Note: the PDK is modified. The flow below ran on IHP SG13G2 with a modified .lib file, in which the cells' delays, pin capacitances and power were randomly rescaled. The results are therefore not those of the original IHP SG13G2. The other PDK files (.lef, .gds, wire RC) are unchanged.

## config.mk

```make
export PLATFORM = ihp-sg13g2
export DESIGN_NAME = id_ex_stage
export DESIGN_NICKNAME = d
export VERILOG_FILES = /design/src/rtl/cpu_pkg.sv /design/src/rtl/fwd_unit.sv /design/src/rtl/id_ex_stage.sv
export SDC_FILE = /design/constraint.sdc
export NUM_CORES = 1
export LEC_CHECK = 0
export BUFFER_PORTS_ARGS = -buffer_cell sg13g2_buf_2
export CORE_MARGIN = 22
export CORE_UTILIZATION = 53
export CTS_CLUSTER_SIZE = 7
export DETAILED_ROUTE_END_ITERATION = 12
export HOLD_SLACK_MARGIN = 0.06
export LIB_FILES = /design/modified/sg13g2_stdcell_typ_1p20V_25C.lib
export PLACE_DENSITY = 0.82
export SLEW_MARGIN = 20
export SYNTH_ARGS = -nofsm -noshare
export SYNTH_HDL_FRONTEND = slang
export SYNTH_SLANG_ARGS = --single-unit
```

## constraint.sdc

```tcl
create_clock -name clock -period 10.6 [get_ports clock]
set_input_delay 3.18 -clock clock [delete_from_list [all_inputs] [get_ports clock]]
set_output_delay 3.18 -clock clock [all_outputs]
set_load 0.02 [all_outputs]
```

## src/rtl/cpu_pkg.sv

```systemverilog
// Shared types and constants for the ID/EX stage.
//   XLEN / CTRL_W / REG_AW : datapath, ALU-control and register-address widths
//   ALU control codes      : encodings driven on ALU_Control
//   sel_a_e / sel_b_e      : operand source selectors
//   id_ex_t                : one held decoded instruction
package cpu_pkg;

  localparam int unsigned XLEN   = 32;
  localparam int unsigned CTRL_W = 6;
  localparam int unsigned REG_AW = 5;

  localparam logic [CTRL_W-1:0] AluAdd = 6'h00;
  localparam logic [CTRL_W-1:0] AluSub = 6'h01;
  localparam logic [CTRL_W-1:0] AluAnd = 6'h02;
  localparam logic [CTRL_W-1:0] AluOr  = 6'h03;
  localparam logic [CTRL_W-1:0] AluXor = 6'h04;
  localparam logic [CTRL_W-1:0] AluSll = 6'h05;
  localparam logic [CTRL_W-1:0] AluSrl = 6'h06;
  localparam logic [CTRL_W-1:0] AluSra = 6'h07;

  typedef enum logic [1:0] {
    SelARs1  = 2'd0,
    SelAPc   = 2'd1,
    SelAZero = 2'd2,
    SelARsvd = 2'd3  // treated as zero
  } sel_a_e;

  typedef enum logic {
    SelBRs2 = 1'b0,
    SelBImm = 1'b1
  } sel_b_e;

  typedef struct packed {
    logic [CTRL_W-1:0] alu_ctrl;
    logic [REG_AW-1:0] rs1;
    logic [REG_AW-1:0] rs2;
    logic [XLEN-1:0]   rs1_data;
    logic [XLEN-1:0]   rs2_data;
    logic [XLEN-1:0]   imm;
    logic [XLEN-1:0]   pc;
    sel_a_e            sel_a;
    sel_b_e            sel_b;
    logic [REG_AW-1:0] rd;
    logic              reg_write;
  } id_ex_t;

endpackage

```

## src/rtl/fwd_unit.sv

```systemverilog
// Combinational priority forwarding mux for one source register.
//   rs_addr_i / rs_data_i : held source address and its stored value
//   exmem_*_i             : EX/MEM bus (highest priority)
//   memwb_*_i             : MEM/WB bus
//   fwd_data_o            : freshest value of the source register
module fwd_unit
  import cpu_pkg::*;
(
  input  logic [REG_AW-1:0] rs_addr_i,
  input  logic [XLEN-1:0]   rs_data_i,
  input  logic              exmem_reg_write_i,
  input  logic [REG_AW-1:0] exmem_rd_i,
  input  logic [XLEN-1:0]   exmem_result_i,
  input  logic              memwb_reg_write_i,
  input  logic [REG_AW-1:0] memwb_rd_i,
  input  logic [XLEN-1:0]   memwb_data_i,
  output logic [XLEN-1:0]   fwd_data_o
);

  logic rs_nonzero;
  assign rs_nonzero = (rs_addr_i != '0);

  always_comb begin
    fwd_data_o = rs_data_i;
    if (exmem_reg_write_i && (exmem_rd_i == rs_addr_i) && rs_nonzero) begin
      fwd_data_o = exmem_result_i;
    end else if (memwb_reg_write_i && (memwb_rd_i == rs_addr_i) && rs_nonzero) begin
      fwd_data_o = memwb_data_i;
    end
  end

endmodule

```

## src/rtl/id_ex_stage.sv

```systemverilog
// ID/EX pipeline register with operand forwarding, feeding the ALU.
//   clock/reset            : rising-edge clock, async active-high reset
//   in_* / in_valid/ready  : decoded instruction and its handshake
//   flush                  : squash held and incoming instruction
//   exmem_* / memwb_*      : forwarding buses from later stages
//   out_valid / out_ready  : handshake toward EX
//   ALU_Control, operand_A, operand_B : ALU inputs (zero on a bubble)
//   out_store_data, out_rd_addr, out_reg_write : passed downstream
module id_ex_stage
  import cpu_pkg::*;
(
  input  logic              clock,
  input  logic              reset,
  input  logic              in_valid,
  output logic              in_ready,
  input  logic [CTRL_W-1:0] in_alu_control,
  input  logic [REG_AW-1:0] in_rs1_addr,
  input  logic [REG_AW-1:0] in_rs2_addr,
  input  logic [XLEN-1:0]   in_rs1_data,
  input  logic [XLEN-1:0]   in_rs2_data,
  input  logic [XLEN-1:0]   in_imm,
  input  logic [XLEN-1:0]   in_pc,
  input  logic [1:0]        in_sel_a,
  input  logic              in_sel_b,
  input  logic [REG_AW-1:0] in_rd_addr,
  input  logic              in_reg_write,
  input  logic              flush,
  input  logic              exmem_reg_write,
  input  logic [REG_AW-1:0] exmem_rd,
  input  logic [XLEN-1:0]   exmem_result,
  input  logic              memwb_reg_write,
  input  logic [REG_AW-1:0] memwb_rd,
  input  logic [XLEN-1:0]   memwb_data,
  output logic              out_valid,
  input  logic              out_ready,
  output logic [CTRL_W-1:0] ALU_Control,
  output logic [XLEN-1:0]   operand_A,
  output logic [XLEN-1:0]   operand_B,
  output logic [XLEN-1:0]   out_store_data,
  output logic [REG_AW-1:0] out_rd_addr,
  output logic              out_reg_write
);

  logic            valid_q, valid_d;
  id_ex_t          entry_q, entry_d;
  logic            capture;
  logic [XLEN-1:0] src1, src2;

  assign in_ready = ~reset & (~valid_q | out_ready);
  assign capture  = in_valid & in_ready;

  always_comb begin
    valid_d = valid_q;
    entry_d = entry_q;
    if (flush) begin
      valid_d           = 1'b0;
      entry_d.reg_write = 1'b0;
    end else if (capture) begin
      valid_d            = 1'b1;
      entry_d.alu_ctrl   = in_alu_control;
      entry_d.rs1        = in_rs1_addr;
      entry_d.rs2        = in_rs2_addr;
      entry_d.rs1_data   = in_rs1_data;
      entry_d.rs2_data   = in_rs2_data;
      entry_d.imm        = in_imm;
      entry_d.pc         = in_pc;
      entry_d.sel_a      = sel_a_e'(in_sel_a);
      entry_d.sel_b      = sel_b_e'(in_sel_b);
      entry_d.rd         = in_rd_addr;
      entry_d.reg_write  = in_reg_write;
    end else if (valid_q && out_ready) begin
      valid_d = 1'b0;
    end else if (valid_q) begin
      // Stalled: a value retiring on MEM/WB now will be gone by the time we
      // are consumed, so fold it into the stored operand.
      if (memwb_reg_write && (memwb_rd == entry_q.rs1) && (entry_q.rs1 != '0)) begin
        entry_d.rs1_data = memwb_data;
      end
      if (memwb_reg_write && (memwb_rd == entry_q.rs2) && (entry_q.rs2 != '0)) begin
        entry_d.rs2_data = memwb_data;
      end
    end
  end

  always_ff @(posedge clock or posedge reset) begin
    if (reset) begin
      valid_q <= 1'b0;
      entry_q <= '0;
    end else begin
      valid_q <= valid_d;
      entry_q <= entry_d;
    end
  end

  fwd_unit u_fwd_rs1 (
    .rs_addr_i         (entry_q.rs1),
    .rs_data_i         (entry_q.rs1_data),
    .exmem_reg_write_i (exmem_reg_write),
    .exmem_rd_i        (exmem_rd),
    .exmem_result_i    (exmem_result),
    .memwb_reg_write_i (memwb_reg_write),
    .memwb_rd_i        (memwb_rd),
    .memwb_data_i      (memwb_data),
    .fwd_data_o        (src1)
  );

  fwd_unit u_fwd_rs2 (
    .rs_addr_i         (entry_q.rs2),
    .rs_data_i         (entry_q.rs2_data),
    .exmem_reg_write_i (exmem_reg_write),
    .exmem_rd_i        (exmem_rd),
    .exmem_result_i    (exmem_result),
    .memwb_reg_write_i (memwb_reg_write),
    .memwb_rd_i        (memwb_rd),
    .memwb_data_i      (memwb_data),
    .fwd_data_o        (src2)
  );

  always_comb begin
    ALU_Control    = '0;
    operand_A      = '0;
    operand_B      = '0;
    out_store_data = '0;
    if (valid_q) begin
      ALU_Control    = entry_q.alu_ctrl;
      out_store_data = src2;
      unique case (entry_q.sel_a)
        SelARs1:            operand_A = src1;
        SelAPc:             operand_A = entry_q.pc;
        SelAZero, SelARsvd: operand_A = '0;
      endcase
      operand_B = (entry_q.sel_b == SelBImm) ? entry_q.imm : src2;
    end
  end

  assign out_valid     = valid_q;
  assign out_rd_addr   = entry_q.rd;
  assign out_reg_write = entry_q.reg_write;

endmodule
```

## ihp-sg13g2_excerpts/config.mk

```make
# Some lines of ihp-sg13g2/config.mk
# The design's config.mk overrides what is set with ?=.
export DONT_USE_CELLS += \
sg13g2_lgcp_1 \
sg13g2_sighold \
sg13g2_slgcp_1 \
sg13g2_dfrbp_2
export IO_PLACER_V ?= Metal2
export IO_PLACER_H ?= Metal3
export CORE_MARGIN ?= 17.5
export PLACE_DENSITY ?= 0.65
export MIN_ROUTING_LAYER    ?= Metal2
export MAX_ROUTING_LAYER    ?= Metal5
```

## ihp-sg13g2_excerpts/tech.lef

```lef
# Some lines of ihp-sg13g2/lef/sg13g2_tech.lef
LAYER Metal2
  TYPE ROUTING ;
  DIRECTION VERTICAL ;
  PITCH 0.48 ;
  WIDTH 0.20 ;
END Metal2
LAYER Metal3
  TYPE ROUTING ;
  DIRECTION HORIZONTAL ;
  PITCH 0.42 ;
  WIDTH 0.20 ;
END Metal3
LAYER Metal4
  TYPE ROUTING ;
  DIRECTION VERTICAL ;
  PITCH 0.48 ;
  WIDTH 0.20 ;
END Metal4
LAYER Metal5
  TYPE ROUTING ;
  DIRECTION HORIZONTAL ;
  PITCH 0.42 ;
  WIDTH 0.20 ;
END Metal5
# Some lines of ihp-sg13g2/lef/sg13g2_stdcell.lef
SITE CoreSite
  CLASS CORE ;
  SIZE 0.48 BY 3.78 ;
END CoreSite
```

## ihp-sg13g2_excerpts/setRC.tcl

```tcl
# Some lines of ihp-sg13g2/setRC.tcl
# kohm/um and pF/um, for estimates until the routed wires are extracted.
set_layer_rc -layer Metal2 -resistance 2.53519E-03 -capacitance 1.69121E-04
set_layer_rc -layer Metal3 -resistance 1.54329E-03 -capacitance 1.82832E-04
set_layer_rc -layer Metal4 -resistance 6.31424E-04 -capacitance 1.66454E-04
set_layer_rc -layer Metal5 -resistance 6.84051E-04 -capacitance 8.57431E-05
set_wire_rc -signal -resistance 2.07259E-03 -capacitance 1.73072E-04
set_wire_rc -clock -resistance 2.48603E-03 -capacitance 1.44812E-04
```

## ihp-sg13g2_excerpts/modified/cells.lib

```liberty
/* modified .lib: these are not the original PDK's values */
/* Excerpt of the modified library that the flow read. Cells: for some kinds of gate, the type with
   the most total area after synthesis of the first run. It also covers part of the worst setup path
   after layout of the first run. Some of that path's arcs have their delay table, with only the
   index points near the path's slews and loads. Where several tables fit an arc's edges, the
   slowest sets its delay; tables that set no delay on this path are left out. The other tables are
   samples, cut to their first index points. Everything else is left out. */
/* /design/modified/sg13g2_stdcell_typ_1p20V_25C.lib (modified) */
library (sg13g2_stdcell_typ_1p20V_25C) {
  delay_model : table_lookup;
  capacitive_load_unit (1,pf);
  leakage_power_unit : "1pW";
  time_unit : "1ns";
  voltage_unit : "1V";
  nom_voltage : 1.2;
  power_lut_template (POWER_7x7ds1) {
    variable_1 : input_transition_time;
    variable_2 : total_output_net_capacitance;
  }
  lu_table_template (TIMING_DELAY_7x7ds1) {
    variable_1 : input_net_transition;
    variable_2 : total_output_net_capacitance;
  }
  power_lut_template (passive_POWER_7x1ds1) {
    variable_1 : input_transition_time;
  }
  cell (sg13g2_a21oi_1) {
    area : 9.072;
    cell_leakage_power : 171.716;
    pin (Y) {
      direction : "output";
      function : "!((A1*A2)+B1)";
      timing () {
        related_pin : "A2";
        timing_sense : negative_unate;
        timing_type : combinational;
        cell_fall (TIMING_DELAY_7x7ds1) {
          index_1 ("0.3294, 0.6408");
          index_2 ("0.001, 0.0234");
          values ( \
            "0.103652, 0.229906", \
            "0.135161, 0.303444" \
          );
        }
      }
    }
    pin (A1) {
      direction : "input";
      capacitance : 0.00385782;
      rise_capacitance : 0.00382198;
      fall_capacitance : 0.00389366;
    }
    pin (A2) {
      direction : "input";
      capacitance : 0.00390335;
      rise_capacitance : 0.00396265;
      fall_capacitance : 0.00384404;
    }
    pin (B1) {
      direction : "input";
      capacitance : 0.00368421;
      rise_capacitance : 0.00377446;
      fall_capacitance : 0.00359397;
    }
  }
  cell (sg13g2_and2_1) {
    area : 9.072;
    cell_leakage_power : 225.68;
    pin (X) {
      direction : "output";
      function : "(A*B)";
      timing () {
        related_pin : "A";
        timing_sense : positive_unate;
        timing_type : combinational;
        cell_rise (TIMING_DELAY_7x7ds1) {
          index_1 ("0.174, 0.3294, 0.6408, 1.263");
          index_2 ("0.0234, 0.039, 0.0648");
          values ( \
            "0.167372, 0.205962, 0.269141", \
            "0.196211, 0.234586, 0.297439", \
            "0.237633, 0.275915, 0.338528", \
            "0.296483, 0.335138, 0.397936" \
          );
        }
      }
    }
    pin (A) {
      direction : "input";
      capacitance : 0.00287309;
      rise_capacitance : 0.00287514;
      fall_capacitance : 0.00287104;
    }
    pin (B) {
      direction : "input";
      capacitance : 0.00286582;
      rise_capacitance : 0.00292613;
      fall_capacitance : 0.0028055;
    }
  }
  cell (sg13g2_buf_1) {
    area : 7.2576;
    pin (X) {
      direction : "output";
      function : "A";
      timing () {
        related_pin : "A";
        timing_sense : positive_unate;
        timing_type : combinational;
        cell_rise (TIMING_DELAY_7x7ds1) {
          index_1 ("0.0966, 0.174, 0.3294, 0.6408, 1.263");
          index_2 ("0.039, 0.0648, 0.108");
          values ( \
            "0.275811, 0.378507, 0.550584", \
            "0.30651, 0.409379, 0.581226", \
            "0.352046, 0.45445, 0.626095", \
            "0.417727, 0.520001, 0.691009", \
            "0.51223, 0.613687, 0.784927" \
          );
        }
      }
    }
    pin (A) {
      direction : "input";
      capacitance : 0.0026029;
      rise_capacitance : 0.00263664;
      fall_capacitance : 0.00256916;
    }
  }
  cell (sg13g2_buf_2) {
    area : 9.072;
    pin (X) {
      direction : "output";
      function : "A";
      timing () {
        related_pin : "A";
        timing_sense : positive_unate;
        timing_type : combinational;
        cell_fall (TIMING_DELAY_7x7ds1) {
          index_1 ("0.0186, 0.0966");
          index_2 ("0.001, 0.0468");
          values ( \
            "0.0872982, 0.175272", \
            "0.13918, 0.229013" \
          );
        }
      }
    }
    pin (A) {
      direction : "input";
      capacitance : 0.00301215;
      rise_capacitance : 0.00306245;
      fall_capacitance : 0.00296185;
    }
  }
  cell (sg13g2_buf_8) {
    area : 23.5872;
    cell_leakage_power : 893.57;
    pin (X) {
      direction : "output";
      function : "A";
    }
    pin (A) {
      direction : "input";
      capacitance : 0.00985065;
      rise_capacitance : 0.0100152;
      fall_capacitance : 0.00968613;
    }
  }
  cell (sg13g2_dfrbpq_1) {
    area : 48.9888;
    cell_leakage_power : 867.877;
    pin (Q) {
      direction : "output";
      function : "IQ";
      timing () {
        related_pin : "CLK";
        timing_sense : non_unate;
        timing_type : rising_edge;
        cell_rise (TIMING_DELAY_7x7ds1) {
          index_1 ("0.0186, 0.0966, 0.174");
          index_2 ("0.001, 0.0234, 0.039");
          values ( \
            "0.128176, 0.181676, 0.217195", \
            "0.158984, 0.212956, 0.24857", \
            "0.180033, 0.233905, 0.26951" \
          );
        }
      }
    }
    pin (CLK) {
      direction : "input";
      capacitance : 0.00324053;
      rise_capacitance : 0.00347414;
      fall_capacitance : 0.00296797;
      internal_power () {
        rise_power (passive_POWER_7x1ds1) {
          index_1 ("0.0186, 0.0966, 0.174");
          values ( \
            "0.010384, 0.0100209, 0.0100457" \
          );
        }
      }
    }
    pin (D) {
      direction : "input";
      capacitance : 0.00166096;
      rise_capacitance : 0.00164915;
      fall_capacitance : 0.00167277;
    }
    pin (RESET_B) {
      direction : "input";
      capacitance : 0.00595139;
      rise_capacitance : 0.00596301;
      fall_capacitance : 0.0059417;
    }
    ff (IQ,IQN) {
      clear : "RESET_B'";
      clocked_on : "CLK";
      next_state : "D";
    }
  }
  cell (sg13g2_inv_1) {
    area : 5.4432;
    cell_leakage_power : 126.006;
    pin (Y) {
      direction : "output";
      function : "!(A)";
      timing () {
        related_pin : "A";
        timing_sense : negative_unate;
        timing_type : combinational;
        cell_rise (TIMING_DELAY_7x7ds1) {
          index_1 ("0.0186, 0.0966, 0.174");
          index_2 ("0.001, 0.0234");
          values ( \
            "0.0222099, 0.0916887", \
            "0.0430201, 0.137569", \
            "0.053416, 0.173912" \
          );
        }
      }
    }
    pin (A) {
      direction : "input";
      capacitance : 0.0029248;
      rise_capacitance : 0.00297758;
      fall_capacitance : 0.00287202;
    }
  }
  cell (sg13g2_mux2_1) {
    area : 18.144;
    cell_leakage_power : 349.801;
    pin (X) {
      direction : "output";
      function : "(!S*A0)+(S*A1)";
      timing () {
        related_pin : "A0";
        timing_sense : positive_unate;
        timing_type : combinational;
        cell_rise (TIMING_DELAY_7x7ds1) {
          index_1 ("0.0186, 0.0966");
          index_2 ("0.001, 0.0234, 0.039");
          values ( \
            "0.0707639, 0.134018, 0.173778", \
            "0.102573, 0.166126, 0.205972" \
          );
        }
      }
      internal_power () {
        related_pin : "S";
        rise_power (POWER_7x7ds1) {
          index_1 ("0.0186, 0.0966");
          index_2 ("0.001, 0.0234, 0.039");
          values ( \
            "0.00780602, 0.00813334, 0.00815699", \
            "0.00772747, 0.00803819, 0.00808841" \
          );
        }
      }
    }
    pin (A0) {
      direction : "input";
      capacitance : 0.00383716;
      rise_capacitance : 0.00389575;
      fall_capacitance : 0.00377855;
    }
    pin (A1) {
      direction : "input";
      capacitance : 0.00398076;
      rise_capacitance : 0.00403912;
      fall_capacitance : 0.0039224;
    }
    pin (S) {
      direction : "input";
      capacitance : 0.00696943;
      rise_capacitance : 0.00703329;
      fall_capacitance : 0.00690556;
    }
  }
  cell (sg13g2_nand2_1) {
    area : 7.2576;
    cell_leakage_power : 151.929;
    pin (Y) {
      direction : "output";
      function : "!(A*B)";
      timing () {
        related_pin : "A";
        timing_sense : negative_unate;
        timing_type : combinational;
        cell_rise (TIMING_DELAY_7x7ds1) {
          index_1 ("0.0186, 0.0966, 0.174");
          index_2 ("0.001, 0.0234");
          values ( \
            "0.0243083, 0.0929405", \
            "0.046765, 0.138579", \
            "0.0579719, 0.17474" \
          );
        }
      }
    }
    pin (A) {
      direction : "input";
      capacitance : 0.00271277;
      rise_capacitance : 0.00275198;
      fall_capacitance : 0.00267357;
    }
    pin (B) {
      direction : "input";
      capacitance : 0.00279943;
      rise_capacitance : 0.00291027;
      fall_capacitance : 0.00268859;
    }
  }
  cell (sg13g2_nor3_1) {
    area : 9.072;
    cell_leakage_power : 216.792;
    pin (Y) {
      direction : "output";
      function : "!(A+B+C)";
    }
    pin (A) {
      direction : "input";
      capacitance : 0.0030712;
      rise_capacitance : 0.00302953;
      fall_capacitance : 0.00311286;
    }
    pin (B) {
      direction : "input";
      capacitance : 0.00308271;
      rise_capacitance : 0.0030729;
      fall_capacitance : 0.00309252;
    }
    pin (C) {
      direction : "input";
      capacitance : 0.00295674;
      rise_capacitance : 0.0030357;
      fall_capacitance : 0.00287777;
    }
  }
  cell (sg13g2_nor4_2) {
    area : 21.7728;
    pin (Y) {
      direction : "output";
      function : "!(A+B+C+D)";
      timing () {
        related_pin : "A";
        timing_sense : negative_unate;
        timing_type : combinational;
        cell_rise (TIMING_DELAY_7x7ds1) {
          index_1 ("0.0186, 0.0966");
          index_2 ("0.001, 0.0468");
          values ( \
            "0.161246, 0.559865", \
            "0.198157, 0.597574" \
          );
        }
      }
    }
    pin (A) {
      direction : "input";
      capacitance : 0.00587406;
      rise_capacitance : 0.0058062;
      fall_capacitance : 0.00594191;
    }
    pin (B) {
      direction : "input";
      capacitance : 0.0058315;
      rise_capacitance : 0.00581381;
      fall_capacitance : 0.00584919;
    }
    pin (C) {
      direction : "input";
      capacitance : 0.0057855;
      rise_capacitance : 0.00581415;
      fall_capacitance : 0.00575685;
    }
    pin (D) {
      direction : "input";
      capacitance : 0.00564465;
      rise_capacitance : 0.00583305;
      fall_capacitance : 0.00545625;
    }
  }
  cell (sg13g2_o21ai_1) {
    area : 9.072;
    cell_leakage_power : 250.747;
    pin (Y) {
      direction : "output";
      function : "!((A1+A2)*B1)";
      timing () {
        related_pin : "A1";
        timing_sense : negative_unate;
        timing_type : combinational;
        cell_rise (TIMING_DELAY_7x7ds1) {
          index_1 ("0.174, 0.3294");
          index_2 ("0.001, 0.0234");
          values ( \
            "0.0945237, 0.235525", \
            "0.116349, 0.277652" \
          );
        }
      }
      internal_power () {
        related_pin : "B1";
        rise_power (POWER_7x7ds1) {
          index_1 ("0.0186, 0.0966, 0.174");
          index_2 ("0.001, 0.0234");
          values ( \
            "0.00172614, 0.00224959", \
            "0.00156982, 0.00200902", \
            "0.00172095, 0.00186158" \
          );
        }
      }
    }
    pin (A1) {
      direction : "input";
      capacitance : 0.00360756;
      rise_capacitance : 0.00370667;
      fall_capacitance : 0.00350844;
    }
    pin (A2) {
      direction : "input";
      capacitance : 0.00357444;
      rise_capacitance : 0.00377447;
      fall_capacitance : 0.00337442;
    }
    pin (B1) {
      direction : "input";
      capacitance : 0.0034343;
      rise_capacitance : 0.00353059;
      fall_capacitance : 0.00333801;
    }
  }
  cell (sg13g2_or2_1) {
    area : 9.072;
    cell_leakage_power : 291.833;
    pin (X) {
      direction : "output";
      function : "(A+B)";
      timing () {
        related_pin : "A";
        timing_sense : positive_unate;
        timing_type : combinational;
        cell_rise (TIMING_DELAY_7x7ds1) {
          index_1 ("0.0186, 0.0966, 0.174");
          index_2 ("0.001, 0.0234");
          values ( \
            "0.0698947, 0.151703", \
            "0.115978, 0.198435", \
            "0.145696, 0.229231" \
          );
        }
      }
    }
    pin (A) {
      direction : "input";
      capacitance : 0.00254281;
      rise_capacitance : 0.00253308;
      fall_capacitance : 0.00255254;
    }
    pin (B) {
      direction : "input";
      capacitance : 0.00236603;
      rise_capacitance : 0.00241943;
      fall_capacitance : 0.00231263;
    }
  }
  cell (sg13g2_xor2_1) {
    area : 14.5152;
    cell_leakage_power : 321.582;
    pin (X) {
      direction : "output";
      function : "(A^B)";
      timing () {
        related_pin : "A";
        timing_sense : positive_unate;
        timing_type : combinational;
        when : "!B";
        cell_fall (TIMING_DELAY_7x7ds1) {
          index_1 ("0.0186, 0.0966");
          index_2 ("0.001, 0.0234, 0.039");
          values ( \
            "0.0823975, 0.140239, 0.173528", \
            "0.109587, 0.168381, 0.201836" \
          );
        }
      }
    }
    pin (A) {
      direction : "input";
      capacitance : 0.00758376;
      rise_capacitance : 0.00767402;
      fall_capacitance : 0.00749348;
    }
    pin (B) {
      direction : "input";
      capacitance : 0.00677901;
      rise_capacitance : 0.00688614;
      fall_capacitance : 0.00667187;
    }
  }
}
```

Results with the modified .lib:
# [Use of the excerpt's cells after synthesis of the first run]
[synth_cell_usage] lib_cell="dfrbpq_1" count=154 total_area_um2=7544.3
[synth_cell_usage] lib_cell="mux2_1" count=86 total_area_um2=1560.4
[synth_cell_usage] lib_cell="o21ai_1" count=163 total_area_um2=1478.7
[synth_cell_usage] lib_cell="a21oi_1" count=162 total_area_um2=1469.7
[synth_cell_usage] lib_cell="buf_8" count=29 total_area_um2=684.0
[synth_cell_usage] lib_cell="nor3_1" count=64 total_area_um2=580.6
[synth_cell_usage] lib_cell="inv_1" count=101 total_area_um2=549.8
[synth_cell_usage] lib_cell="and2_1" count=41 total_area_um2=372.0
[synth_cell_usage] lib_cell="buf_2" count=37 total_area_um2=335.7
[synth_cell_usage] lib_cell="buf_1" count=39 total_area_um2=283.0
[synth_cell_usage] lib_cell="nand2_1" count=39 total_area_um2=283.0
[synth_cell_usage] lib_cell="xor2_1" count=13 total_area_um2=188.7
[synth_cell_usage] lib_cell="nor4_2" count=5 total_area_um2=108.9
[synth_cell_usage] lib_cell="or2_1" count=3 total_area_um2=27.2
[synth_cell_usage] lib_cell="other types (18)" count=192 total_area_um2=2203.9
[synth_cell_usage] lib_cell="all cells" count=1128 total_area_um2=17669.8

# [Worst setup path after layout of the first run, arc by arc]
# Extracted parasitics: loads include the wires, and delays are computed at the effective capacitance, not at the whole load.
[layout_path_start] path_type="input -> output" input_arrival_ns=3.1800
[layout_path_arcs] lib_cell="buf_2" pins="A to X" edge_in_out="fall to fall" wire_delay_in_ns=0.0001 input_slew_ns=0.0001 fanout=2 output_load_pF=0.0165 arc_delay_ns=0.1046
[layout_path_arcs] lib_cell="xor2_1" pins="A to X" edge_in_out="fall to fall" wire_delay_in_ns=0.0001 input_slew_ns=0.0524 fanout=1 output_load_pF=0.0082 arc_delay_ns=0.1130
[layout_path_arcs] lib_cell="nor4_2" pins="A to Y" edge_in_out="fall to rise" wire_delay_in_ns=0.0001 input_slew_ns=0.0749 fanout=5 output_load_pF=0.0338 arc_delay_ns=0.4736
[layout_path_arcs] lib_cell="and2_1" pins="A to X" edge_in_out="rise to rise" wire_delay_in_ns=0.0012 input_slew_ns=0.4802 fanout=5 output_load_pF=0.0267 arc_delay_ns=0.2242
[layout_path_arcs] lib_cell="buf_1" pins="A to X" edge_in_out="rise to rise" wire_delay_in_ns=0.0001 input_slew_ns=0.1055 fanout=7 output_load_pF=0.0622 arc_delay_ns=0.3707
[layout_path_arcs] lib_cell="buf_1" pins="A to X" edge_in_out="rise to rise" wire_delay_in_ns=0.0003 input_slew_ns=0.3677 fanout=8 output_load_pF=0.0736 arc_delay_ns=0.4965
[layout_path_arcs] lib_cell="a21oi_1" pins="A2 to Y" edge_in_out="rise to fall" wire_delay_in_ns=0.0019 input_slew_ns=0.4342 fanout=3 output_load_pF=0.0234 arc_delay_ns=0.2541
[layout_path_arcs] lib_cell="o21ai_1" pins="A1 to Y" edge_in_out="fall to rise" wire_delay_in_ns=0.0004 input_slew_ns=0.1754 fanout=1 output_load_pF=0.0065 arc_delay_ns=0.1292
[layout_path_arcs] lib_cell="buf_2" pins="A to X" edge_in_out="rise to rise" wire_delay_in_ns=0.0001 input_slew_ns=0.0984 fanout=1 output_load_pF=0.0239 arc_delay_ns=0.1853
[layout_path_end] t_arrival_ns=5.5357 t_required_ns=7.4200 path_slack_ns=1.8843

Results with the modified .lib:
==> results_dict.tcl, run 1 <==
set metrics [dict create \
    run_status "complete, but fails checks" \
    violations "max-fanout violations" \
    fmax_mhz 115 \
    route.detailed.drc 0 \
    ys_ff_latch 154 \
    pin_count 344 \
    cp_slowest_stage_delay_ns 0.50 \
    holdBufCountCts 0 \
    detail_route.wl_per_cell_um 35.2 \
    drive_gt1_frac 0.289 \
    yosysTopAreaCellShare 0.427 \
    clkLatencyLatePin_ns 0.60 \
    antenna_found_initial 0 \
    rows 48 \
    hold_violations 0 \
    grt_max_degree 17 \
    skew_ns 0.00832 \
    clk_pin_slew_worst_paths_ns 0.04 \
    whs_ns 0.271 \
    area_growth_pct 24.6 \
    slew_headroom 0.781 \
    synth_cells 1128 \
    worstPathArrival_ns 5.54 \
    period_needed_ns 8.72 \
    synth.avg_cell_area_sq_um 15.7 \
    critPathTopFamily "buffers and inverters" \
    min_period_over_period 0.822 \
    critPathLaunch "memwb_rd[0]" \
    hold_class "flop to flop" \
    grt_use_total 0.139 \
    cts_tree "built" \
    crit_slowest_cell "buf_1" \
    fp.dieH_um 227 \
    path_max_fanout 8 \
    crit_required_ns 7.42 \
    finalWorstSetupSlack_ns 1.88 \
    pre_cts_ws_ns 1.95 \
    crit_path_end_kind "output pin" \
    ys_seq_area_frac 0.427 \
    dr.first_iter.drc_count 905 \
    yosysUniqueCellTypes 32 \
    cts_resized 0 \
    die_w_um 227 \
    nNetsFinal 1796 \
    n_fill_cell 1625 \
    total_power_mw 2.07 \
    hpwl_um 46000 \
    tap_cells 0 \
    crit_buf_inv 4 \
    grt_setup_unrepaired "false" \
    cts_sinks 154 \
    fp.coreArea_sq_mm 0.0331 \
    clockBufferDepth 3 \
    report.final.slew_viol_count 0 \
    drtPass1Iterations 5 \
    dieArea_sq_mm 0.0513 \
    htree_levels 5 \
    synth_flop_cell "dfrbpq_1" \
    overflow 0 \
    cap_viol_max_count 0 \
    drv_fanout 1 \
    via_per_inst 6.65 \
    tns_ns 0 \
    io_buffer_count 343 \
    yosysTopAreaCell "dfrbpq_1" \
    tightest_slew_ns 0.548 \
    worstHoldStart "entry_q[65]" \
    grt_pass1_vias 10195 \
    crit_type "input pin to output pin" \
    start_kind "input pin" \
    postCtsSetupBuffers 0 \
    vdd_ir_drop_max_uv 2080 \
    place.gp.congestion 0.611 \
    cts_made_buffers 49 \
    antennaDiodeCount 0 \
    crit_chain "buf_2 -> xor2_1 -> nor4_2 -> and2_1 -> buf_1 -> buf_1 -> a21oi_1 -> o21ai_1 -> buf_2" \
    num_vias 10414 \
    synth_area_leaders "dfrbpq_1 43%, mux2_1 8.8%, o21ai_1 8.4%, a21oi_1 8.3%, a22oi_1 3.9%" \
    syn_nets 1362 \
    r2r_start "out_valid" \
    cts-root-buf "buf_8" \
    drtAntennaViolNets 0 \
    leakage_nw 1890 \
    setup_viol 0 \
    syn_area_sq_mm 0.0177 \
    routed_wl_um 55100 \
    cellPowerDensity_mw_per_mm2 93.9 \
    yosysWarnings 1 \
    initial_core_util 0.534 \
    grt_pass1_wl_um 78800 \
]
-- logic make-up after synthesis --
family	Yosys count	share of synthesized area
AO/OA/AOI/OAI	424	0.235
multiplexers	86	0.0883
flip-flops	154	0.427
buffers and inverters	217	0.113
AND/OR/NAND/NOR	230	0.123
XOR/XNOR	17	0.0140
-- metrics by stage --
stage | std cells | area (sq um) | utilization
after floorplan | 1128 | 17700 | -
after global placement | 1511 | 20500 | 0.618
after detailed placement | 1511 | 20500 | 0.618
after CTS | 1566 | 22000 | 0.665
after global routing | 1566 | 22000 | 0.665
final | 1566 | 22000 | 0.665
-- state kept, by name, summed over array words and instances (netlist names) --
name / cells
entry_q: 147
out_rd_addr: 5
out_reg_write: 1
out_valid: 1
-- cell usage in the layout, fill, tap and decap left out --
cell	count
buf_2	349
o21ai_1	163
a21oi_1	162
buf_1	155
dfrbpq_1	154
inv_1	101
mux2_1	86
nor3_1	64
a22oi_1	64
and2_1	41
nand2_1	39
buf_8	33
nor2_1	32
a21oi_2	30
and3_1	20
buf_16	16
xor2_1	13
and3_2	13
nor4_2	5
xnor2_1	4
or2_1	3
a221oi_1	3
nor2_2	2
a21o_1	2
nand2_2	2
and4_1	2
nand2b_1	2
nor2b_1	2
nand2b_2	1
nand3_1	1
inv_2	1
nand4_1	1
-- final timing paths --
path / endpoint / slack, ns / depth (start not counted)
setup / recovery: operand_B[0] / 1.88 / 9
hold / removal: entry_q[65] / 0.27 / 1
setup reg to reg: entry_q[74] / 6.84 / 14
hold reg to reg: entry_q[65] / 0.27 / 1
max in group asynchronous: entry_q[81] / 5.37 / 7
min in group asynchronous: entry_q[142] / 3.01 / 2
-- worst reg2reg max path, stage delays in order, from the launching register on --
cell and delay, ns:
dfrbpq_1 0.20, buf_1 0.26, buf_1 0.30, buf_1 0.34, nand2b_2 0.12, nand3_1 0.18, buf_1 0.40, a21o_1 0.27
inv_2 0.07, nand2_2 0.06, buf_1 0.27, buf_1 0.33, buf_1 0.35, buf_1 0.38, o21ai_1 0.12
-- cell type report --
type | count | area [sq um] | share of cell area
Multi-Input combinational cell | 757 | 8120 | 0.369
Timing Repair Buffer | 498 | 4240 | 0.192
Sequential cell | 154 | 7540 | 0.343
Inverter | 102 | 557 | 0.0253
Clock buffer | 55 | 1560 | 0.0708
-- power by group --
| part | switching [mW] | internal, mW | total [mW] |
|---|---|---|---|
| clock network | 0.223 | 0.523 | 0.748 |
| registers | 0.0599 | 0.893 | 0.953 |
| logic | 0.232 | 0.135 | 0.367 |
| total | 0.515 | 1.55 | 2.07 |
-- cell usage after synthesis, types with 2 or more instances --
master    count
buf_1        39
nor2b_1       2
nand2_1      39
nand2b_1      2
xor2_1       13
o21ai_1     163
a21o_1        2
and3_1       20
nor3_1       64
a21oi_2      30
or2_1         3
and3_2       13
buf_2        37
nor4_2        5
buf_8        29
dfrbpq_1    154
and4_1        2
xnor2_1       4
and2_1       41
inv_1       101
a22oi_1      64
nand2_2       2
mux2_1       86
a221oi_1      3
nor2_1       32
nor2_2        2
a21oi_1     162
buf_4        10
-- per-layer routing --
layer   GRT usage  up-vias  wire length [um]
Metal5          0        -               196
Metal4     0.0132       24              5230
Metal3      0.227      657             25200
Metal2      0.327     4815             24500
Metal1          -     4918                 -
(Power assumes the default switching activity.)
==> run 2, diff against run 1 <==
--- a/config.mk
+++ b/config.mk
@@ -5,14 +5,15 @@
 export SDC_FILE = /design/constraint.sdc
 export NUM_CORES = 1
 export LEC_CHECK = 0
+export ABC_AREA = 1
 export BUFFER_PORTS_ARGS = -buffer_cell sg13g2_buf_2
 export CORE_MARGIN = 22
-export CORE_UTILIZATION = 53
+export CORE_UTILIZATION = 54
 export CTS_CLUSTER_SIZE = 7
 export DETAILED_ROUTE_END_ITERATION = 12
 export HOLD_SLACK_MARGIN = 0.06
 export LIB_FILES = /design/modified/sg13g2_stdcell_typ_1p20V_25C.lib
-export PLACE_DENSITY = 0.82
+export PLACE_DENSITY = 0.83
 export SLEW_MARGIN = 20
 export SYNTH_ARGS = -nofsm -noshare
 export SYNTH_HDL_FRONTEND = slang
==> constraint.sdc (replaced) <==
create_clock -name clock -period 8.2 [get_ports clock]
set_input_delay 2.46 -clock clock [delete_from_list [all_inputs] [get_ports clock]]
set_output_delay 2.46 -clock clock [all_outputs]
set_load 0.02 [all_outputs]
Results with the modified .lib:
==> run 2 against run 1 <==
The flow still finishes with violations (max-fanout violations). Die area is 1.9% higher. Hold slack worse by 0.018 ns. Non-clock buffer count is 6 higher. Sequential power is 29% higher. Register-to-register slack worse by 1.7 ns. Sequential share of layout area is 1.2 points lower. Critical endpoint is now operand_A[17]. Highest routed layer unchanged.
==> results_dict.tcl, run 2 <==
set metrics [dict create \
    synth_compound_area_frac 0.168 \
    place.gp.congestion 0.621 \
    antennaDiodeCount 0 \
    initial_core_util 0.551 \
    clockBufferDepth 3 \
    muxShareOfSynthArea 0.0768 \
    top_register "entry_q" \
    crit_slowest_cell "buf_1" \
    fp.dieH_um 229 \
    hold_violations 0 \
    p_seq_frac 0.443 \
    yosysTopAreaCellShare 0.409 \
    leakage_nw 1820 \
    dr.first_iter.drc_count 758 \
    area_growth_pct 24.0 \
    yosysTopAreaCell "dfrbpq_1" \
    wl_metal2_um 26800 \
    route.detailed.drc 0 \
    cts_made_buffers 49 \
    swShare 0.258 \
    holdBufCountCts 0 \
    grt_pass1_vias 10795 \
    postCtsSetupBuffers 0 \
    ys_seq_area_frac 0.409 \
    highest_layer "Metal5" \
    cts-root-buf "buf_8" \
    synthMostInstantiatedCell "o21ai_1" \
    num_vias 10801 \
    hold_class "flop to flop" \
    syn_area_sq_mm 0.0184 \
    grt_max_degree 17 \
    synthSimpleGateAreaFrac 0.240 \
    skew_ns 0.00605 \
    setup_viol 0 \
    tns_ns 0 \
    synth_flop_cell "dfrbpq_1" \
    synth_cells 1245 \
    antenna_found_initial 0 \
    p_switching_mw 0.718 \
    period_needed_ns 6.88 \
    grt_pass1_wl_um 79100 \
    cp_slowest_stage_delay_ns 0.34 \
    synth.avg_cell_area_sq_um 14.8 \
    tightest_slew_ns 0.472 \
    hpwl_um 45000 \
    htree_levels 5 \
    yosysWarnings 1 \
    dieArea_sq_mm 0.0523 \
    routed_wl_um 54100 \
    crit_path_end_kind "output pin" \
    pwr-share-comb 0.207 \
    die_w_um 229 \
    min_period_over_period 0.839 \
    rows 48 \
    syn_nets 1479 \
    wl_metal4_um 3340 \
    pin_count 344 \
    clockPowerShare 0.350 \
    yosysUniqueCellTypes 23 \
    crit_chain "buf_2 -> inv_1 -> nand2_1 -> and3_1 -> nand2_1 -> buf_1 -> buf_1 -> buf_1 -> o21ai_1 -> nand3_1 -> nand2_1 -> a21oi_1 -> buf_2" \
    drv_fanout 1 \
    synth_comb_area_leader "simple AND/OR/NAND/NOR gates" \
    grt_setup_unrepaired "false" \
    synthXorXnorAreaFrac 0.00866 \
    fp.coreArea_sq_mm 0.0334 \
    cts_sinks 154 \
    run_status "complete, but fails checks" \
    drtPass1Iterations 5 \
    drive_gt1_frac 0.284 \
    fmax_mhz 145 \
    synthTopCellsByCount "237 x o21ai_1, 194 x nand2_1, 154 x dfrbpq_1" \
    cts_tree "built" \
    overflow 0 \
    io_buffer_count 343 \
    cap_viol_max_count 0 \
    ys_ff_latch 154 \
    path_max_fanout 8 \
    clkLatencyLatePin_ns 0.60 \
    slew_headroom 0.812 \
    detail_route.wl_per_cell_um 32.0 \
    crit_type "input pin to output pin" \
    report.final.slew_viol_count 0 \
    mostFrequentLayoutCell "buf_2" \
    wl_metal3_um 24000 \
    tap_cells 0 \
    internal_power_mw 2.06 \
    drtAntennaViolNets 0 \
    grt_use_total 0.134 \
    largest_reg_flops 147 \
    crit_required_ns 5.74 \
    via_per_inst 6.38 \
    cellPowerDensity_mw_per_mm2 122 \
    vdd_ir_drop_max_uv 18900 \
    final_cell_mix "350 x buf_2, 237 x o21ai_1, 194 x nand2_1" \
    cts_resized 0 \
    synth_area_leaders "dfrbpq_1 41%, o21ai_1 12%, mux2_1 7.7%, nand2_1 7.6%, nand3_1 6.5%" \
    clk_pin_slew_worst_paths_ns 0.04 \
    whs_ns 0.253 \
    violations "max-fanout violations" \
    worstPathArrival_ns 4.42 \
    start_kind "input pin" \
    nNetsFinal 1923 \
]
[run 2: cell types whose count changed in the layout (fill, tap and decap cells not counted), moves of 33 or more]
cell / delta
and3_1: +47
nand2_1: +155
a22oi_1: -64
o21ai_1: +74
nor2_2: +33
inv_1: -47
nand2_2: +33
nor3_1: -64
nand3_1: +132
a21oi_1: -60
[run 2: path summary, 6_finish.rpt]
| path | startpoint | to | slack (ns) | depth (start not counted) |
|---|---|---|---|---|
| max | memwb_rd[0] | operand_A[17] | 1.32 | 13 |
| min in group asynchronous | reset | entry_q[107] | 2.27 | 2 |
| min | entry_q[132] | entry_q[132] | 0.25 | 2 |
| max in group asynchronous | reset | entry_q[23] | 4.21 | 6 |
| min reg2reg | entry_q[132] | entry_q[132] | 0.25 | 2 |
| max reg2reg | out_valid | entry_q[87] | 5.17 | 13 |
[run 2: critical path, delay by kind of cell]
family	cells	cell delay (ns)
AOI/OAI and AO/OA	2	0.18
buffers and inverters	6	1.20
and+or+nand+nor	5	0.55
[run 2: cells by family after synthesis]
logic type,count (synthesis)
compound gates,341
flops,154
buf+inv,174
xor+xnor,11
mux,78
simple gates,487
[run 2: routing by layer]
layer / track usage / vias to the layer above
Metal1: - / 5260
Metal2: 0.332 / 5028
Metal3: 0.210 / 505
Metal4: 0.00960 / 8
Metal5: 0.000267 / -
[run 2: area by class of cell]
class | instances | area (sq um)
timing repair buffer | 504 | 4280
clock buffer | 55 | 1560
sequential | 154 | 7540
fill | 1644 | 10600
inverter | 63 | 367
multi-input combinational | 917 | 9100
[run 2: power by group through the flow]
| stage | combinational (mW) | clock [mW] | sequential (mW) |
|---|---|---|---|
| CTS | 0.567 | 0.975 | 1.23 |
| finish | 0.575 | 0.974 | 1.23 |
| global placement | 0.548 | 0 | 1.24 |
| floorplan | 0.404 | 0 | 1.23 |
| global route | 0.630 | 1.01 | 1.25 |
| detailed placement | 0.564 | 0 | 1.24 |
[run 2: metrics by stage]
stage	area (sq um)	utilization	setup WS [ns]	total power, mW	instances
floorplan	18400	-	2.32	1.64	1245
global placement	21300	0.637	1.46	1.79	1638
detailed placement	21300	0.637	1.38	1.81	1638
CTS	22900	0.683	1.36	2.77	1693
global route	22900	0.683	1.18	2.89	1693
finish	22900	0.683	1.32	2.78	1693
==> run 3, diff against run 2 <==
==> constraint.sdc (replaced) <==
create_clock -name clock -period 6.67 [get_ports clock]
set_input_delay 2.001 -clock clock [delete_from_list [all_inputs] [get_ports clock]]
set_output_delay 2.001 -clock clock [all_outputs]
set_load 0.02 [all_outputs]
Results with the modified .lib:
==> run 3 against run 2 <==
The flow still finishes with violations (max-fanout violations). Total power increased by 23%. Combinational power increased by 24%. Utilization increased by 0.12 points. Design area increased by 0.18%. Final cell count increased by 0.35%. Clock skew increased by 0.0024 ns. Register-to-register slack got worse by 1.4 ns. Clock-buffer cell count unchanged. Hold slack got worse by 0.0021 ns. First-iteration DRC count decreased by 12%. Routed wire length decreased by 0.13%. Critical endpoint is now out_store_data[16]. Largest cell class unchanged. Largest power group unchanged. Highest routed layer unchanged.
==> results_dict.tcl, run 3 (synthesis results as in run 2) <==
set metrics [dict create \
    path_max_fanout 8 \
    critPathTopFamily "buffers and inverters" \
    final_cells 1699 \
    wl_metal2_um 26300 \
    hpwl_um 44900 \
    mostFrequentLayoutCell "buf_2" \
    dieArea_sq_mm 0.0523 \
    total_power_mw 3.42 \
    pre_cts_ws_ns 0.863 \
    antenna_found_initial 0 \
    tightest_slew_ns 0.506 \
    clkLatencyLatePin_ns 0.60 \
    crit_path_end_kind "output pin" \
    reg2regPathDepth 13 \
    dp_cells 1644 \
    drtAntennaViolNets 0 \
    r2r_start "out_valid" \
    grt_use_total 0.134 \
    place.gp.congestion 0.618 \
    fp.dieH_um 229 \
    vdd_ir_drop_max_uv 3760 \
    drv_fanout 1 \
    via_per_inst 6.33 \
    clockPowerShare 0.349 \
    cts_sinks 154 \
    worstHoldStart "entry_q[114]" \
    top_register "entry_q" \
    postCtsSetupBuffers 0 \
    hold_violations 0 \
    path_common_cell "buf_1" \
    overflow 0 \
    area_growth_pct 24.2 \
    fp.coreArea_sq_mm 0.0334 \
    slew_headroom 0.798 \
    rows 48 \
    skew_ns 0.00843 \
    largest_reg_flops 147 \
    crit_chain "buf_2 -> inv_1 -> nand2_1 -> nand3_1 -> nor2_1 -> nand2_1 -> buf_1 -> buf_1 -> buf_1 -> nand3_1 -> nand2_2 -> nor2_2 -> buf_2" \
    antennaDiodeCount 0 \
    routed_wl_um 54100 \
    r2r_end "entry_q[84]" \
    crit_buf_inv 6 \
    run_status "complete, but fails checks" \
    nNetsFinal 1929 \
    grt_setup_unrepaired "false" \
    crit_slowest_cell "nand2_1" \
    finalWorstSetupSlack_ns 0.804 \
    pwr-share-comb 0.208 \
    swShare 0.259 \
    worstPathArrival_ns 3.87 \
    num_vias 10748 \
    wl_metal3_um 24500 \
    period_needed_ns 5.87 \
    cts_tree "built" \
    die_w_um 229 \
    drive_gt1_frac 0.282 \
    p_seq_frac 0.443 \
    crit_type "input pin to output pin" \
    pin_count 344 \
    hold_path_end "entry_q[114]" \
    start_kind "input pin" \
    clockBufferDepth 3 \
    initial_core_util 0.551 \
    route.detailed.drc 0 \
    wl_metal4_um 3220 \
    cellPowerDensity_mw_per_mm2 150 \
    p_switching_mw 0.887 \
    clk_pin_slew_worst_paths_ns 0.04 \
    grt_max_degree 17 \
    hold_class "flop to flop" \
    tap_cells 0 \
    drtPass1Iterations 4 \
    setup_viol 0 \
    internal_power_mw 2.54 \
    leakage_nw 1790 \
    htree_levels 5 \
    cp_slowest_stage_delay_ns 0.27 \
    dr.first_iter.drc_count 665 \
    final_cell_mix "349 x buf_2, 237 x o21ai_1, 194 x nand2_1" \
    crit_required_ns 4.67 \
    tns_ns 0 \
    holdBufCountCts 0 \
    cap_viol_max_count 0 \
    fin_util 0.685 \
    min_period_over_period 0.880 \
    cts_made_buffers 49 \
    grt_pass1_wl_um 78700 \
    io_buffer_count 343 \
    violations "max-fanout violations" \
    r2r_slack_ns 3.72 \
    fmax_mhz 170 \
    detail_route.wl_per_cell_um 31.8 \
    cts_resized 0 \
    report.final.slew_viol_count 0 \
    grt_pass1_vias 10869 \
    cts-root-buf "buf_8" \
    holdPathStages 2 \
]
-- run 3: cell types whose count changed in the layout (fill, tap and decap cells not counted) --
cell and change:
buf_2 -1, buf_1 +7
-- run 3: how the worst max path moves through the flow --
stage	to	slack, ns	cells after the start	from
floorplan	entry_q[100]	1.30	1	reset
global placement	out_store_data[18]	0.89	13	exmem_rd[2]
detailed placement	out_store_data[16]	0.86	13	exmem_rd[2]
CTS	out_store_data[16]	0.86	13	exmem_rd[2]
global route	out_store_data[16]	0.66	13	exmem_rd[2]
finish	out_store_data[16]	0.80	13	exmem_rd[2]
-- run 3: cell type report --
| class | instances | area (sq um) |
|---|---|---|
| Timing Repair Buffer | 510 | 4320 |
| Inverter | 63 | 367 |
| Clock buffer | 55 | 1560 |
| Sequential cell | 154 | 7540 |
| Multi-Input combinational cell | 917 | 9100 |
| Fill cell | 1686 | 10500 |
-- run 3: per-layer routing --
metal | share of wire | GRT usage
Metal5 | 0.00074 | 0
Metal4 | 0.060 | 0.00858
Metal3 | 0.45 | 0.215
Metal2 | 0.49 | 0.325
-- run 3: through the flow --
| stage | area, sq um | hold slack (ns) |
|---|---|---|
| CTS | 22900 | 0.251 |
| global route | 22900 | 0.259 |
| finish | 22900 | 0.251 |
| global placement | 21300 | 0.238 |
| floorplan | 18400 | 0.229 |
| detailed placement | 21300 | 0.242 |
-- run 3: tightest hold or removal path: cells and delay by family, from the launching register on --
family,cells,cell delay [ns]
flip-flops,1,0.15
AND/OR/NAND/NOR,1,0.04
AO/OA/AOI/OAI,1,0.03
-- run 3: power by group through the flow --
stage / logic, mW / clock network [mW] / registers, mW
6_report: 0.712 / 1.20 / 1.52
5_1_grt: 0.778 / 1.24 / 1.53
4_1_cts: 0.700 / 1.20 / 1.52
3_5_place_dp: 0.697 / 0 / 1.53
3_3_place_gp: 0.677 / 0 / 1.52
2_1_floorplan: 0.497 / 0 / 1.51
